File: config.mk
export PLATFORM = ihp-sg13g2
export DESIGN_NAME = fetch_unit_flat
export DESIGN_NICKNAME = d
export VERILOG_FILES = /design/src/rtl/fetch_unit_pkg.sv /design/src/rtl/fetch_unit_if.sv /design/src/rtl/fetch_align.sv /design/src/rtl/fetch_unit.sv /design/src/flat_wrapper.sv
export SDC_FILE = /design/constraint.sdc
export NUM_CORES = 1
export LEC_CHECK = 0
export BUFFER_PORTS_ARGS = -buffer_cell sg13g2_buf_2
export CAP_MARGIN = 20
export CORE_MARGIN = 30
export CORE_UTILIZATION = 57
export CTS_BUF_LIST = sg13g2_buf_8
export CTS_CLUSTER_DIAMETER = 30
export CTS_CLUSTER_SIZE = 4
export DETAILED_ROUTE_END_ITERATION = 6
export PLACE_DENSITY_LB_ADDON = 0.25
export SYNTH_ARGS = -nofsm -noshare
export SYNTH_HDL_FRONTEND = slang
export SYNTH_SLANG_ARGS = --single-unit
File: constraint.sdc
create_clock -name clock -period 2 [get_ports clock]
set_input_delay 0.3 -clock clock [delete_from_list [all_inputs] [get_ports clock]]
set_output_delay 0.3 -clock clock [all_outputs]
set_load 0.05 [all_outputs]
File: src/rtl/fetch_unit_pkg.sv
// Shared types for the fetch front end.
//   fetch_entry_t : one instruction-queue entry {instr, pc}
//   fetch_state_t : fetch controller states
//   FETCH_ADDR_W / INS_COUNT_DEFAULT / RESET_PC_DEFAULT : default geometry
package fetch_unit_pkg;

    localparam int          FETCH_ADDR_W      = 32;
    localparam int          INS_COUNT_DEFAULT = 4;
    localparam logic [31:0] RESET_PC_DEFAULT  = 32'hBFC0_0000;

    typedef struct packed {
        logic [31:0]             instr;
        logic [FETCH_ADDR_W-1:0] pc;
    } fetch_entry_t;

    typedef enum logic [2:0] {
        IDLE,
        REQ,
        WAIT,
        DELIVER,
        DRAIN
    } fetch_state_t;

endpackage

File: src/rtl/fetch_unit_if.sv
// Bundle of the fetch unit's external handshakes: I-cache request/response,
// instruction-queue insert port and the backend redirect/flush pair.
//   master : the fetch unit side
//   slave  : the environment side (I-cache, queue, backend)
interface fetch_unit_if
    import fetch_unit_pkg::*;
#(
    parameter int INS_COUNT    = INS_COUNT_DEFAULT,
    parameter int ADDR_W       = FETCH_ADDR_W,
    parameter int INSCOUNTLOG2 = $clog2(INS_COUNT)
) ();

    // I-cache request / response
    logic                    ic_req_valid;
    logic                    ic_req_ready;
    logic [ADDR_W-1:0]       ic_req_addr;
    logic                    ic_resp_valid;
    logic [INS_COUNT*32-1:0] ic_resp_data;

    // Instruction queue insert port
    logic                    iq_full;
    logic                    ins_enable;
    logic [INSCOUNTLOG2-1:0] new_count;
    fetch_entry_t            new_elements [INS_COUNT];

    // Backend redirect and queue flush
    logic                    redirect;
    logic [ADDR_W-1:0]       redirect_pc;
    logic                    flush;

    modport master (
        output ic_req_valid, ic_req_addr,
        input  ic_req_ready, ic_resp_valid, ic_resp_data,
        input  iq_full,
        output ins_enable, new_count, new_elements,
        input  redirect, redirect_pc,
        output flush
    );

    modport slave (
        input  ic_req_valid, ic_req_addr,
        output ic_req_ready, ic_resp_valid, ic_resp_data,
        output iq_full,
        input  ins_enable, new_count, new_elements,
        output redirect, redirect_pc,
        input  flush
    );

endinterface

File: src/rtl/fetch_align.sv
// Packs one I-cache block into instruction-queue entries, starting at the
// word the fetch PC points to. Purely combinational.
//   block_base   : block-aligned address of the response
//   off          : word offset of the fetch PC inside the block
//   ic_resp_data : INS_COUNT words, word i at [32i+31:32i]
//   entries      : slot i holds word (off+i); slots past the block end are zero
//   new_count    : number of valid slots minus one
module fetch_align
    import fetch_unit_pkg::*;
#(
    parameter int INS_COUNT    = INS_COUNT_DEFAULT,
    parameter int ADDR_W       = FETCH_ADDR_W,
    parameter int INSCOUNTLOG2 = $clog2(INS_COUNT)
) (
    input  logic [ADDR_W-1:0]       block_base,
    input  logic [INSCOUNTLOG2-1:0] off,
    input  logic [INS_COUNT*32-1:0] ic_resp_data,
    output fetch_entry_t            entries [INS_COUNT],
    output logic [INSCOUNTLOG2-1:0] new_count
);

    // One extra bit so off+i can be compared against INS_COUNT without wrapping
    localparam int IW = INSCOUNTLOG2 + 1;

    logic [31:0] words [INS_COUNT];

    genvar gi;
    generate
        for (gi = 0; gi < INS_COUNT; gi++) begin : g_slot
            logic [IW-1:0]     idx;
            logic              in_range;
            logic [ADDR_W-1:0] slot_pc;

            assign words[gi] = ic_resp_data[32*gi +: 32];
            assign idx       = IW'(off) + IW'(gi);
            assign in_range  = (idx < IW'(INS_COUNT));
            assign slot_pc   = block_base + (ADDR_W'(idx) << 2);

            assign entries[gi] = in_range ? {words[idx[INSCOUNTLOG2-1:0]], slot_pc}
                                          : '0;
        end
    endgenerate

    // INS_COUNT is a power of two, so this never underflows
    assign new_count = INSCOUNTLOG2'(INS_COUNT - 1) - off;

endmodule

File: src/rtl/fetch_unit.sv
// Fetch stage in front of the instruction queue. Holds the fetch PC, issues
// one block-aligned I-cache request at a time, packs the response into queue
// entries and pushes them once the queue has room. Backend redirects reload
// the PC, flush the queue and discard any response still in flight.
//   clock, reset_n : clock and asynchronous active-low reset
//   bus            : fetch_unit_if.master (I-cache, queue and redirect ports)
module fetch_unit
    import fetch_unit_pkg::*;
#(
    parameter int                INS_COUNT    = INS_COUNT_DEFAULT,
    parameter int                ADDR_W       = FETCH_ADDR_W,
    parameter logic [ADDR_W-1:0] RESET_PC     = RESET_PC_DEFAULT,
    parameter int                INSCOUNTLOG2 = $clog2(INS_COUNT)
) (
    input  logic        clock,
    input  logic        reset_n,
    fetch_unit_if.master bus
);

    localparam int LOW_BITS = INSCOUNTLOG2 + 2;

    fetch_state_t            state_reg, state_next;
    logic [ADDR_W-1:0]       fetch_pc_reg, fetch_pc_next;
    fetch_entry_t            hold_entries_reg [INS_COUNT];
    logic [INSCOUNTLOG2-1:0] hold_count_reg;

    logic [ADDR_W-1:0]       block_base;
    logic [INSCOUNTLOG2-1:0] off;
    fetch_entry_t            align_entries [INS_COUNT];
    logic [INSCOUNTLOG2-1:0] align_count;

    logic                    req_valid;
    logic                    ins_en;
    logic                    hold_load;
    logic                    hold_clear;

    // The byte offset within a word never affects fetch
    logic                    unused_pc_bits;
    assign unused_pc_bits = ^fetch_pc_reg[1:0];

    assign block_base = {fetch_pc_reg[ADDR_W-1:LOW_BITS], LOW_BITS'(0)};
    assign off        = fetch_pc_reg[INSCOUNTLOG2+1:2];

    fetch_align #(
        .INS_COUNT    (INS_COUNT),
        .ADDR_W       (ADDR_W),
        .INSCOUNTLOG2 (INSCOUNTLOG2)
    ) u_align (
        .block_base   (block_base),
        .off          (off),
        .ic_resp_data (bus.ic_resp_data),
        .entries      (align_entries),
        .new_count    (align_count)
    );

    always_ff @(posedge clock or negedge reset_n) begin
        if (!reset_n) begin
            state_reg      <= IDLE;
            fetch_pc_reg   <= RESET_PC;
            hold_count_reg <= '0;
            for (int i = 0; i < INS_COUNT; i++) begin
                hold_entries_reg[i] <= '0;
            end
        end else begin
            state_reg    <= state_next;
            fetch_pc_reg <= fetch_pc_next;
            if (hold_load) begin
                hold_count_reg <= align_count;
                for (int i = 0; i < INS_COUNT; i++) begin
                    hold_entries_reg[i] <= align_entries[i];
                end
            end else if (hold_clear) begin
                hold_count_reg <= '0;
                for (int i = 0; i < INS_COUNT; i++) begin
                    hold_entries_reg[i] <= '0;
                end
            end
        end
    end

    // Redirect wins over every other event outside IDLE. A request is never
    // issued and nothing is pushed in a redirect cycle.
    always_comb begin
        state_next    = state_reg;
        fetch_pc_next = fetch_pc_reg;
        req_valid     = 1'b0;
        ins_en        = 1'b0;
        hold_load     = 1'b0;
        hold_clear    = 1'b0;

        case (state_reg)
            IDLE: begin
                state_next = REQ;
            end

            REQ: begin
                req_valid = ~bus.redirect;
                if (bus.redirect) begin
                    fetch_pc_next = bus.redirect_pc;
                end else if (bus.ic_req_ready) begin
                    state_next = WAIT;
                end
            end

            WAIT: begin
                if (bus.redirect) begin
                    fetch_pc_next = bus.redirect_pc;
                    // A response arriving with the redirect is the stale one;
                    // otherwise it is still owed and must be drained.
                    state_next    = bus.ic_resp_valid ? REQ : DRAIN;
                end else if (bus.ic_resp_valid) begin
                    hold_load  = 1'b1;
                    state_next = DELIVER;
                end
            end

            DELIVER: begin
                ins_en = ~bus.iq_full & ~bus.redirect;
                if (bus.redirect) begin
                    fetch_pc_next = bus.redirect_pc;
                    hold_clear    = 1'b1;
                    state_next    = REQ;
                end else if (ins_en) begin
                    // Continue at the next sequential block, offset 0
                    fetch_pc_next = block_base + ADDR_W'(INS_COUNT * 4);
                    state_next    = REQ;
                end
            end

            DRAIN: begin
                if (bus.redirect) begin
                    fetch_pc_next = bus.redirect_pc;
                end
                if (bus.ic_resp_valid) begin
                    state_next = REQ;
                end
            end

            default: begin
                state_next = IDLE;
            end
        endcase
    end

    assign bus.ic_req_valid = req_valid;
    assign bus.ic_req_addr  = block_base;
    assign bus.ins_enable   = ins_en;
    assign bus.new_count    = hold_count_reg;
    assign bus.new_elements = hold_entries_reg;
    assign bus.flush        = bus.redirect & reset_n;

endmodule
File: src/flat_wrapper.sv
// flat-port wrapper written by rule: the top's interface ports become plain ports
module fetch_unit_flat import fetch_unit_pkg::*;
#(
    parameter int                INS_COUNT    = INS_COUNT_DEFAULT,
    parameter int                ADDR_W       = FETCH_ADDR_W,
    parameter logic [ADDR_W-1:0] RESET_PC     = RESET_PC_DEFAULT,
    parameter int                INSCOUNTLOG2 = $clog2(INS_COUNT)
)
  (clock, reset_n, bus_ic_req_valid, bus_ic_req_addr, bus_ic_req_ready, bus_ic_resp_valid, bus_ic_resp_data, bus_iq_full, bus_ins_enable, bus_new_count, bus_new_elements, bus_redirect, bus_redirect_pc, bus_flush);
  fetch_unit_if #(.INS_COUNT(INS_COUNT), .ADDR_W(ADDR_W), .INSCOUNTLOG2(INSCOUNTLOG2)) bus_i ();
  input  logic clock;
  input  logic reset_n;
  output wire logic [$bits(bus_i.ic_req_valid)-1:0] bus_ic_req_valid;
  output wire logic [$bits(bus_i.ic_req_addr)-1:0] bus_ic_req_addr;
  input wire logic [$bits(bus_i.ic_req_ready)-1:0] bus_ic_req_ready;
  input wire logic [$bits(bus_i.ic_resp_valid)-1:0] bus_ic_resp_valid;
  input wire logic [$bits(bus_i.ic_resp_data)-1:0] bus_ic_resp_data;
  input wire logic [$bits(bus_i.iq_full)-1:0] bus_iq_full;
  output wire logic [$bits(bus_i.ins_enable)-1:0] bus_ins_enable;
  output wire logic [$bits(bus_i.new_count)-1:0] bus_new_count;
  output wire logic [$bits(bus_i.new_elements)-1:0] bus_new_elements;
  input wire logic [$bits(bus_i.redirect)-1:0] bus_redirect;
  input wire logic [$bits(bus_i.redirect_pc)-1:0] bus_redirect_pc;
  output wire logic [$bits(bus_i.flush)-1:0] bus_flush;
  assign bus_ic_req_valid = bus_i.ic_req_valid;
  assign bus_ic_req_addr = bus_i.ic_req_addr;
  assign bus_i.ic_req_ready = bus_ic_req_ready;
  assign bus_i.ic_resp_valid = bus_ic_resp_valid;
  assign bus_i.ic_resp_data = bus_ic_resp_data;
  assign bus_i.iq_full = bus_iq_full;
  assign bus_ins_enable = bus_i.ins_enable;
  assign bus_new_count = bus_i.new_count;
  assign bus_new_elements = {>>{bus_i.new_elements}};
  assign bus_i.redirect = bus_redirect;
  assign bus_i.redirect_pc = bus_redirect_pc;
  assign bus_flush = bus_i.flush;
  fetch_unit #(.INS_COUNT(INS_COUNT), .ADDR_W(ADDR_W), .RESET_PC(RESET_PC), .INSCOUNTLOG2(INSCOUNTLOG2)) u_core (.clock(clock), .reset_n(reset_n), .bus(bus_i));
endmodule
==> results.toml, run 1 <==
[yosys]
synth_area_leaders = "dfrbpq_1 (56%), a22oi_1 (9.9%), o21ai_1 (5.0%), mux2_1 (4.8%), inv_1 (4.6%)"
synth.top_cells.by_count = "dfrbpq_1 (280), a22oi_1 (223), inv_1 (206), buf_1 (136), o21ai_1 (134)"
yosys_warnings = 1
synth_compound_area_share_pct = 17.46
synthSimpleGateAreaFrac_pct = 9.290
synthMuxAreaShare_pct = 4.846
yosys.area.top_type = "dfrbpq_1"
syn-mean-instance-area_sq_um = 17.19
synth_flop_cell = "dfrbpq_1"
synth_top_area_share_pct = 56.37
synth.most_common_cell = "dfrbpq_1"
yosys.area_share.xor_xnor_pct = 0.05965
synth.cell_area_sq_mm = 0.02434
netlist-cell-type-count = 34
synth_seq_cells = 280
synthCells = 1416
ys_seq_area_share_pct = 56.37
synth_comb_area_leader = "compound AO/OA/AOI/OAI gates"

[global_route]
grt_use_metal2_pct = 31.96
grt_util_metal4_pct = 0.5562
first_global_vias = 12950
grt_start_max_net_pins = 17
grt_use_metal3_pct = 20.42
grt.busiest_layer = "Metal2"
grt_usage_pct = 12.93
grt_pass1_wl_microns = 104400
gr-total-overflow = 0
antenna_found_initial = 0

[worst_setup_path]
worstPathArrival_ns = 1.48
critPathRequiredTime_ns = 1.70
crit_buf_inv = 2
crit_path_top_delay_cell = "dfrbpq_1"
cp_cell_sequence = "nor2b_2 -> nor2b_1 -> nand2b_1 -> inv_1 -> buf_2"
slowest_delay_ns = 0.25
cp_top_family = "simple AND/OR/NAND/NOR gates"
end_kind = "primary output"
crit_type = "flop to primary output"
crit_path_max_fanout = 8
start_kind = "flop"

[status]
status = "finished with violations"
violations = "fanout limit"

[placement]
port_buffers = 444
dp.cells = 1925
gp_congestion = 0.6394
dpl.hpwl_microns = 58460
pre_cts_ws_ns = 0.2114

[timing]
worst_pin_slew_ns = 0.3832
finalCritPeriodShare_pct = 88.78
min_period_ns = 1.776
slew_headroom_pct = 84.72
fin_worst_skew_ns = 0.01274
setup_viol = 0
setup_ws_ns = 0.2245
fmax_mhz = 563.2
slew_violations = 0
fanout_violations = 1
fin_setup_tns_ns = 0
hold_violations = 0
rsz0062_at_grt = "false"

[routing]
wire_per_inst_microns = 35.03
antenna_left = 0
vias = 13060
dr.pass1.iters = 5
first_iter_violations = 991
via_per_inst = 6.271
routed_wl_microns = 72970
route.detailed.drc = 0

[final_layout]
fin_nets = 2197
largest_reg_flops = 246
drive_gt1_share_pct = 28.76
syn2layout_area_growth_pct = 28.87
fillCellCount = 1805
num_antenna_cells = 0
fin_cells = 2083
finish.utilization_pct = 74.47

[clocking]
cts_setup_buffers = 0
h-tree-depth = 4
cts_sinks = 280
path_clk_slew_ns = 0.02
cts_tree = "done"
clk_latency_ns = 0.34
cts_made_buffers = 104
cts.path.max_buffers = 3
cts-root-buf = "buf_8"
ctsHoldBuffers = 0

[floorplanning]
die_h_microns = 266.7
start_util_pct = 57.78
die-width_microns = 266.7
n_tap_cell = 0
rows = 54
ioPinCount = 459
coreArea_sq_mm = 0.04213
die-area_sq_mm = 0.07111

[pwr]
vdd_drop_max_mv = 12.38
fin_total_pwr_mw = 18.21
p_leak_nw = 918.3
powerDensity_mw_per_mm2 = 580.4

[job]
maxCapViolations = 0

[worst_hold_path]
worstHoldPathType = "input pin to flop"
[where the power goes]
group	switching, mW	internal [mW]	total [mW]
Sequential	0.261	8.36	8.63
Clock	2.06	4.20	6.26
Combinational	2.32	0.995	3.32
[layout by cell type, fill, tap and decap left out, drive strengths merged]
cell    netlist  layout
a221oi        3       3
and3          1       1
nor2         17      17
nand3        30      30
and4          5       5
buf         181     792
dfrbpq      280     280
nand4         9       9
or4           2       2
nand2       115     115
xor2          1       1
o21ai       134     134
a21o         10      10
a22oi       223     223
or2           4       4
nor4          5       5
a21oi        49      49
nand2b        7       7
nor3         11      11
nand3b        5       5
nor2b         9       9
mux2         65      65
inv         206     251
tielo         1      12
or3           3       3
and2         40      40
[worst reg2reg max path: cells and delay by family, from the launching register on]
kind	cells	stage delay [ns]
AOI/OAI and AO/OA	1	0.16
DFF	1	0.20
and+or+nand+nor	4	1.24
[path summary, 6_finish.rpt]
| kind | slack, ns | to | startpoint | cells past startpoint |
|---|---|---|---|---|
| max | 0.22 | bus_ins_enable | u_core.state_reg[1] | 5 |
| min | 0.14 | u_core.state_reg[2] | bus_ic_resp_valid | 2 |
| max reg2reg | 0.29 | u_core.fetch_pc_reg[31] | u_core.fetch_pc_reg[12] | 5 |
| min reg2reg | 0.28 | u_core.bus.new_elements[184] | u_core.bus.new_elements[184] | 2 |
| max in group asynchronous | 0.98 | u_core.bus.new_elements[138] | reset_n | 4 |
| min in group asynchronous | 0.27 | u_core.fetch_pc_reg[17] | reset_n | 1 |
[layout make-up]
type | instances | area, sq um | area share, %
inverter | 206 | 1121 | 3.574
sequential | 280 | 13720 | 43.72
timing repair buffer | 679 | 5788 | 18.45
multi-input combinational | 748 | 7717 | 24.60
clock buffer | 113 | 2665 | 8.496
tie | 12 | 87.09 | 0.2776
clock inverter | 45 | 277.6 | 0.8849
[logic make-up after synthesis]
| kind of cell | Yosys count |
|---|---|
| AND/OR/NAND/NOR | 263 |
| XOR/XNOR | 1 |
| multiplexers | 65 |
| other | 1 |
| AO/OA/AOI/OAI | 419 |
| buffers and inverters | 387 |
| flip-flops | 280 |
[metal layers]
layer   vias to the layer above  part of all wire [%]  routed length [microns]
Metal1                     6276                     -                        -
Metal3                      568                    45                    32620
Metal4                        8                   5.9                     4298
Metal5                        -                 0.079                       58
Metal2                     6211                    49                    35990
[metrics by stage]
stage	hold slack [ns]	instance area, sq um
floorplan	0.3392	24420
global placement	0.2651	28430
detailed placement	0.2750	28430
CTS	0.1145	31370
global route	0.1063	31370
finish	0.1361	31370
[repair_timing]
item / in CTS / in global routing
resized for setup: 0 / 1
hold endpoints to repair: 0 / 0
endpoints found under the setup margin: 0 / 1
(Power assumes the default switching activity.)
==> run 2, diff against run 1 <==
- RECOVER_POWER: default -> 50
==> results.toml, run 2 (synthesized netlist as in run 1, its figures left out) <==
[worst_setup_path]
r2r_slack_ns = 0.28
worstPathArrival_ns = 1.49
r2r_start = "u_core.state_reg[1]"
start_kind = "flop"
reg2reg_depth = 8
crit_type = "flop to primary output"
end_kind = "primary output"
critPathRequiredTime_ns = 1.70
rr_endpoint = "u_core.bus.new_elements[54]"
crit_path_max_fanout = 8

[routing]
via_per_inst = 6.247
antenna_left = 0
first_iter_violations = 993
wire_per_inst_microns = 34.90
route.detailed.drc = 0
routed-wl-metal4_microns = 4024
vias = 13010
routed_wl_microns = 72710
metal3_length_microns = 32530
wl_metal2_microns = 36120
dr.pass1.iters = 5

[timing]
worst_pin_slew_ns = 0.3830
slew_violations = 0
fanout_violations = 1
min_period_ns = 1.786
slew_headroom_pct = 84.72
setup_viol = 0
hold_violations = 0
finalCritPeriodShare_pct = 89.31
fin_setup_tns_ns = 0
rsz0062_at_grt = "false"
fin_worst_skew_ns = 0.01405
fmax_mhz = 559.9

[status]
status = "finished with violations"
violations = "fanout limit"

[worst_hold_path]
hold_path_startpoint = "bus_ic_resp_valid"
worstHoldPathType = "input pin to flop"
holdPathStages = 2
hold_end = "u_core.state_reg[2]"

[global_route]
grt_pass1_wl_microns = 104400
grt_start_max_net_pins = 17
gr-total-overflow = 0
antenna_found_initial = 0
grt_usage_pct = 12.93
first_global_vias = 12950

[final_layout]
layout_common_cells = "buf_1 (377), buf_2 (300), dfrbpq_1 (280)"
finish.utilization_pct = 73.77
fin_cells = 2083
drive_gt1_share_pct = 21.03
syn2layout_area_growth_pct = 27.67
largest_reg_flops = 246
fillCellCount = 1899
num_antenna_cells = 0
final_common_cell = "buf_1"
fin_nets = 2197

[pwr]
vdd_drop_max_mv = 12.41
powerDensity_mw_per_mm2 = 583.5
p_leak_nw = 910.7

[clocking]
cts_sinks = 280
path_clk_slew_ns = 0.02
cts_setup_buffers = 0
cts.path.max_buffers = 3
cts_tree = "done"
cts_made_buffers = 104
cts-root-buf = "buf_8"
h-tree-depth = 4
clk_latency_ns = 0.34

[placement]
dpl.hpwl_microns = 58460
dp.cells = 1925
gp_congestion = 0.6394
port_buffers = 444

[floorplanning]
die_h_microns = 266.7
coreArea_sq_mm = 0.04213
die-area_sq_mm = 0.07111
n_tap_cell = 0
die-width_microns = 266.7
rows = 54
ioPinCount = 459
start_util_pct = 57.78

[job]
maxCapViolations = 0
==> run 2: power by group <==
group          internal (mW)  switching, mW
sequential              8.36          0.256
combinational          0.936           2.32
clock                   4.20           2.05
total                   13.5           4.63
==> run 2: timing repair <==
| item | in CTS | in global routing |
|---|---|---|
| hold buffers | 0 | 0 |
| gates resized for setup | 0 | 1 |
| endpoints found under the hold margin | 0 | 0 |
| setup endpoints to repair | 0 | 1 |
==> run 2: cell type report <==
class | count | area [sq um] | share of cell area, %
clock buffer | 113 | 2665 | 8.576
clock inverter | 45 | 277.6 | 0.8932
inverter | 206 | 1121 | 3.608
multi-input combinational | 748 | 7717 | 24.83
sequential | 280 | 13720 | 44.13
tie | 12 | 87.09 | 0.2802
timing repair buffer | 679 | 5496 | 17.68
==> run 2: layer usage <==
metal | part of all wire, % | vias to the layer above | track usage [%]
Metal3 | 45 | 522 | 20.42
Metal2 | 50 | 6205 | 31.96
Metal4 | 5.5 | 2 | 0.5562
Metal1 | - | 6283 | -
Metal5 | 0.040 | - | 0
==> run 2: worst max path at each step <==
stage | from | to | slack (ns) | cells past startpoint
CTS | u_core.state_reg[1] | bus_ins_enable | 0.12 | 5
floorplan | u_core.fetch_pc_reg[15] | u_core.fetch_pc_reg[25] | 0.60 | 6
finish | u_core.state_reg[1] | bus_ins_enable | 0.21 | 5
detailed placement | u_core.state_reg[1] | u_core.bus.new_elements[62] | 0.21 | 8
global placement | u_core.state_reg[1] | u_core.bus.new_elements[55] | 0.27 | 8
global route | u_core.state_reg[1] | bus_ins_enable | 0.08 | 5
==> run 2: metrics by stage <==
stage | cell area (sq um) | power, mW | hold slack [ns] | setup WS [ns]
2_1_floorplan | 24420 | 10.96 | 0.3392 | 0.6043
3_3_place_gp | 28430 | 11.88 | 0.2651 | 0.2715
3_5_place_dp | 28430 | 11.95 | 0.2750 | 0.2114
4_1_cts | 31370 | 18.16 | 0.1145 | 0.1178
5_1_grt | 31080 | 18.63 | 0.1063 | 0.07646
6_report | 31080 | 18.14 | 0.1346 | 0.2138
==> run 2: worst max-delay path, cell delays in order (launching register included) <==
cell	delay, ns
dfrbpq_1	0.25
nor2b_2	0.22
nor2b_1	0.24
nand2b_1	0.21
inv_1	0.08
buf_2	0.16
==> run 3, diff against run 2 <==
- CELL_PAD_IN_SITES_DETAIL_PLACEMENT: default -> 0
- CELL_PAD_IN_SITES_GLOBAL_PLACEMENT: default -> 1
- CORE_UTILIZATION: 57 -> 45
==> results.toml, run 3 (synthesized netlist as in run 1, its figures left out) <==
[final_layout]
regArea_sq_mm = 0.01372
fin_cells = 2089
stdcell_area_sq_mm = 0.03114
multi_input_area_sq_mm = 0.007717
syn2layout_area_growth_pct = 27.92
layout_common_cells = "buf_1 (356), buf_2 (316), dfrbpq_1 (280)"
num_antenna_cells = 0
final_common_cell = "buf_1"
largest_reg_flops = 246
fillCellCount = 2991
drive_gt1_share_pct = 22.12
fin_nets = 2195

[placement]
pre_cts_ws_ns = 0.2387
gp_congestion = 0.6040
dpl.hpwl_microns = 60450
dp.cells = 1919
port_buffers = 444
place_area_sq_mm = 0.02837

[worst_hold_path]
hold_end = "u_core.state_reg[2]"
holdPathStages = 2
worstHoldPathType = "input pin to flop"
hold_path_startpoint = "bus_ic_resp_valid"

[worst_setup_path]
crit_buf_inv = 3
worstPathArrival_ns = 1.52
r2r_start = "u_core.fetch_pc_reg[10]"
cp_top_family = "simple AND/OR/NAND/NOR gates"
crit_path_max_fanout = 8
slowest_delay_ns = 0.25
r2r_slack_ns = 0.22
critPathRequiredTime_ns = 1.70
crit_path_top_delay_cell = "dfrbpq_1"
rr_endpoint = "u_core.fetch_pc_reg[30]"
start_kind = "flop"
crit_type = "flop to primary output"
cp_cell_sequence = "nor2b_1 -> buf_1 -> nor2b_2 -> nand2b_1 -> inv_1 -> buf_2"
reg2reg_depth = 5
end_kind = "primary output"

[routing]
first_iter_violations = 733
wire_per_inst_microns = 35.33
dr.pass1.iters = 4
antenna_left = 0
route.detailed.drc = 0
vias = 12460
routed_wl_microns = 73800
via_per_inst = 5.966

[floorplanning]
start_util_pct = 45.44
n_tap_cell = 0
die-area_sq_mm = 0.08561
die_h_microns = 292.6
coreArea_sq_mm = 0.05357
rows = 61
die-width_microns = 292.6
ioPinCount = 459

[timing]
worst_pin_slew_ns = 0.3879
fin_setup_tns_ns = 0
min_period_ns = 1.825
hold_violations = 0
rsz0062_at_grt = "false"
fmax_mhz = 548.0
fin_worst_skew_ns = 0.02048
finalCritPeriodShare_pct = 91.24
setup_ws_ns = 0.1753
setup_viol = 0
slew_headroom_pct = 84.53
fanout_violations = 1
slew_violations = 0

[clocking]
cts_sinks = 280
h-tree-depth = 4
path_clk_slew_ns = 0.02
ctsHoldBuffers = 0
cts_made_buffers = 108
cts.path.max_buffers = 3
cts-root-buf = "buf_8"
cts_tree = "done"
clk_latency_ns = 0.34

[global_route]
grt_pass1_wl_microns = 103900
first_global_vias = 12990
antenna_found_initial = 0
grt_start_max_net_pins = 17
gr-total-overflow = 0
grt_usage_pct = 10.86

[job]
maxCapViolations = 0

[pwr]
p_leak_nw = 1585
powerDensity_mw_per_mm2 = 584.6
vdd_drop_max_mv = 13.04

[status]
violations = "fanout limit"
status = "finished with violations"
[run 3: changes by cell type in the layout (fill, tap and decap cells not counted), sizes merged]
| cell | before | now |
|---|---|---|
| buf | 792 | 786 |
| inv | 251 | 263 |
[run 3: what timing repair did]
item / 4_1_cts / 5_1_grt
gates resized for setup: 0 / 1
endpoints found under the setup margin: 0 / 1
endpoints found under the hold margin: 0 / 0
setup buffers: 0 / 0
[run 3: how the worst max path moves through the flow]
stage                                  startpoint                            to  depth (start not counted)
after floorplan           u_core.fetch_pc_reg[15]       u_core.fetch_pc_reg[25]                          6
after global placement               bus_redirect  u_core.bus.new_elements[134]                          8
after detailed placement             bus_redirect  u_core.bus.new_elements[134]                          8
after CTS                     u_core.state_reg[1]                bus_ins_enable                          6
after global routing          u_core.state_reg[1]                bus_ins_enable                          6
final                         u_core.state_reg[1]                bus_ins_enable                          6
[run 3: through the flow]
step           hold slack (ns)  power [mW]  util [%]
5_1_grt                 0.1099       18.76     58.13
6_report                0.1423       18.20     58.13
3_5_place_dp            0.2757       11.98     52.97
3_3_place_gp            0.2709       11.94     52.97
2_1_floorplan           0.3392       10.96         -
4_1_cts                 0.1162       18.28     58.61
[run 3: report_power, final]
part           switching, mW  internal, mW
sequential             0.267          8.36
combinational           2.30         0.933
clock                   2.11          4.23
total                   4.68          13.5
[run 3: final cells by class]
| class | count | area share [%] |
|---|---|---|
| multi-input combinational | 748 | 24.78 |
| clock inverter | 57 | 1.154 |
| tie | 12 | 0.2797 |
| sequential | 280 | 44.05 |
| inverter | 206 | 3.601 |
| timing repair buffer | 673 | 17.58 |
| clock buffer | 113 | 8.559 |
[run 3: metal layers]
layer / wire length, microns / vias up / track usage [%]
Metal1: - / 6271 / -
Metal2: 36440 / 5880 / 25.23
Metal3: 34700 / 309 / 18.30
Metal4: 2624 / 2 / 0.6236
Metal5: 30 / - / 0
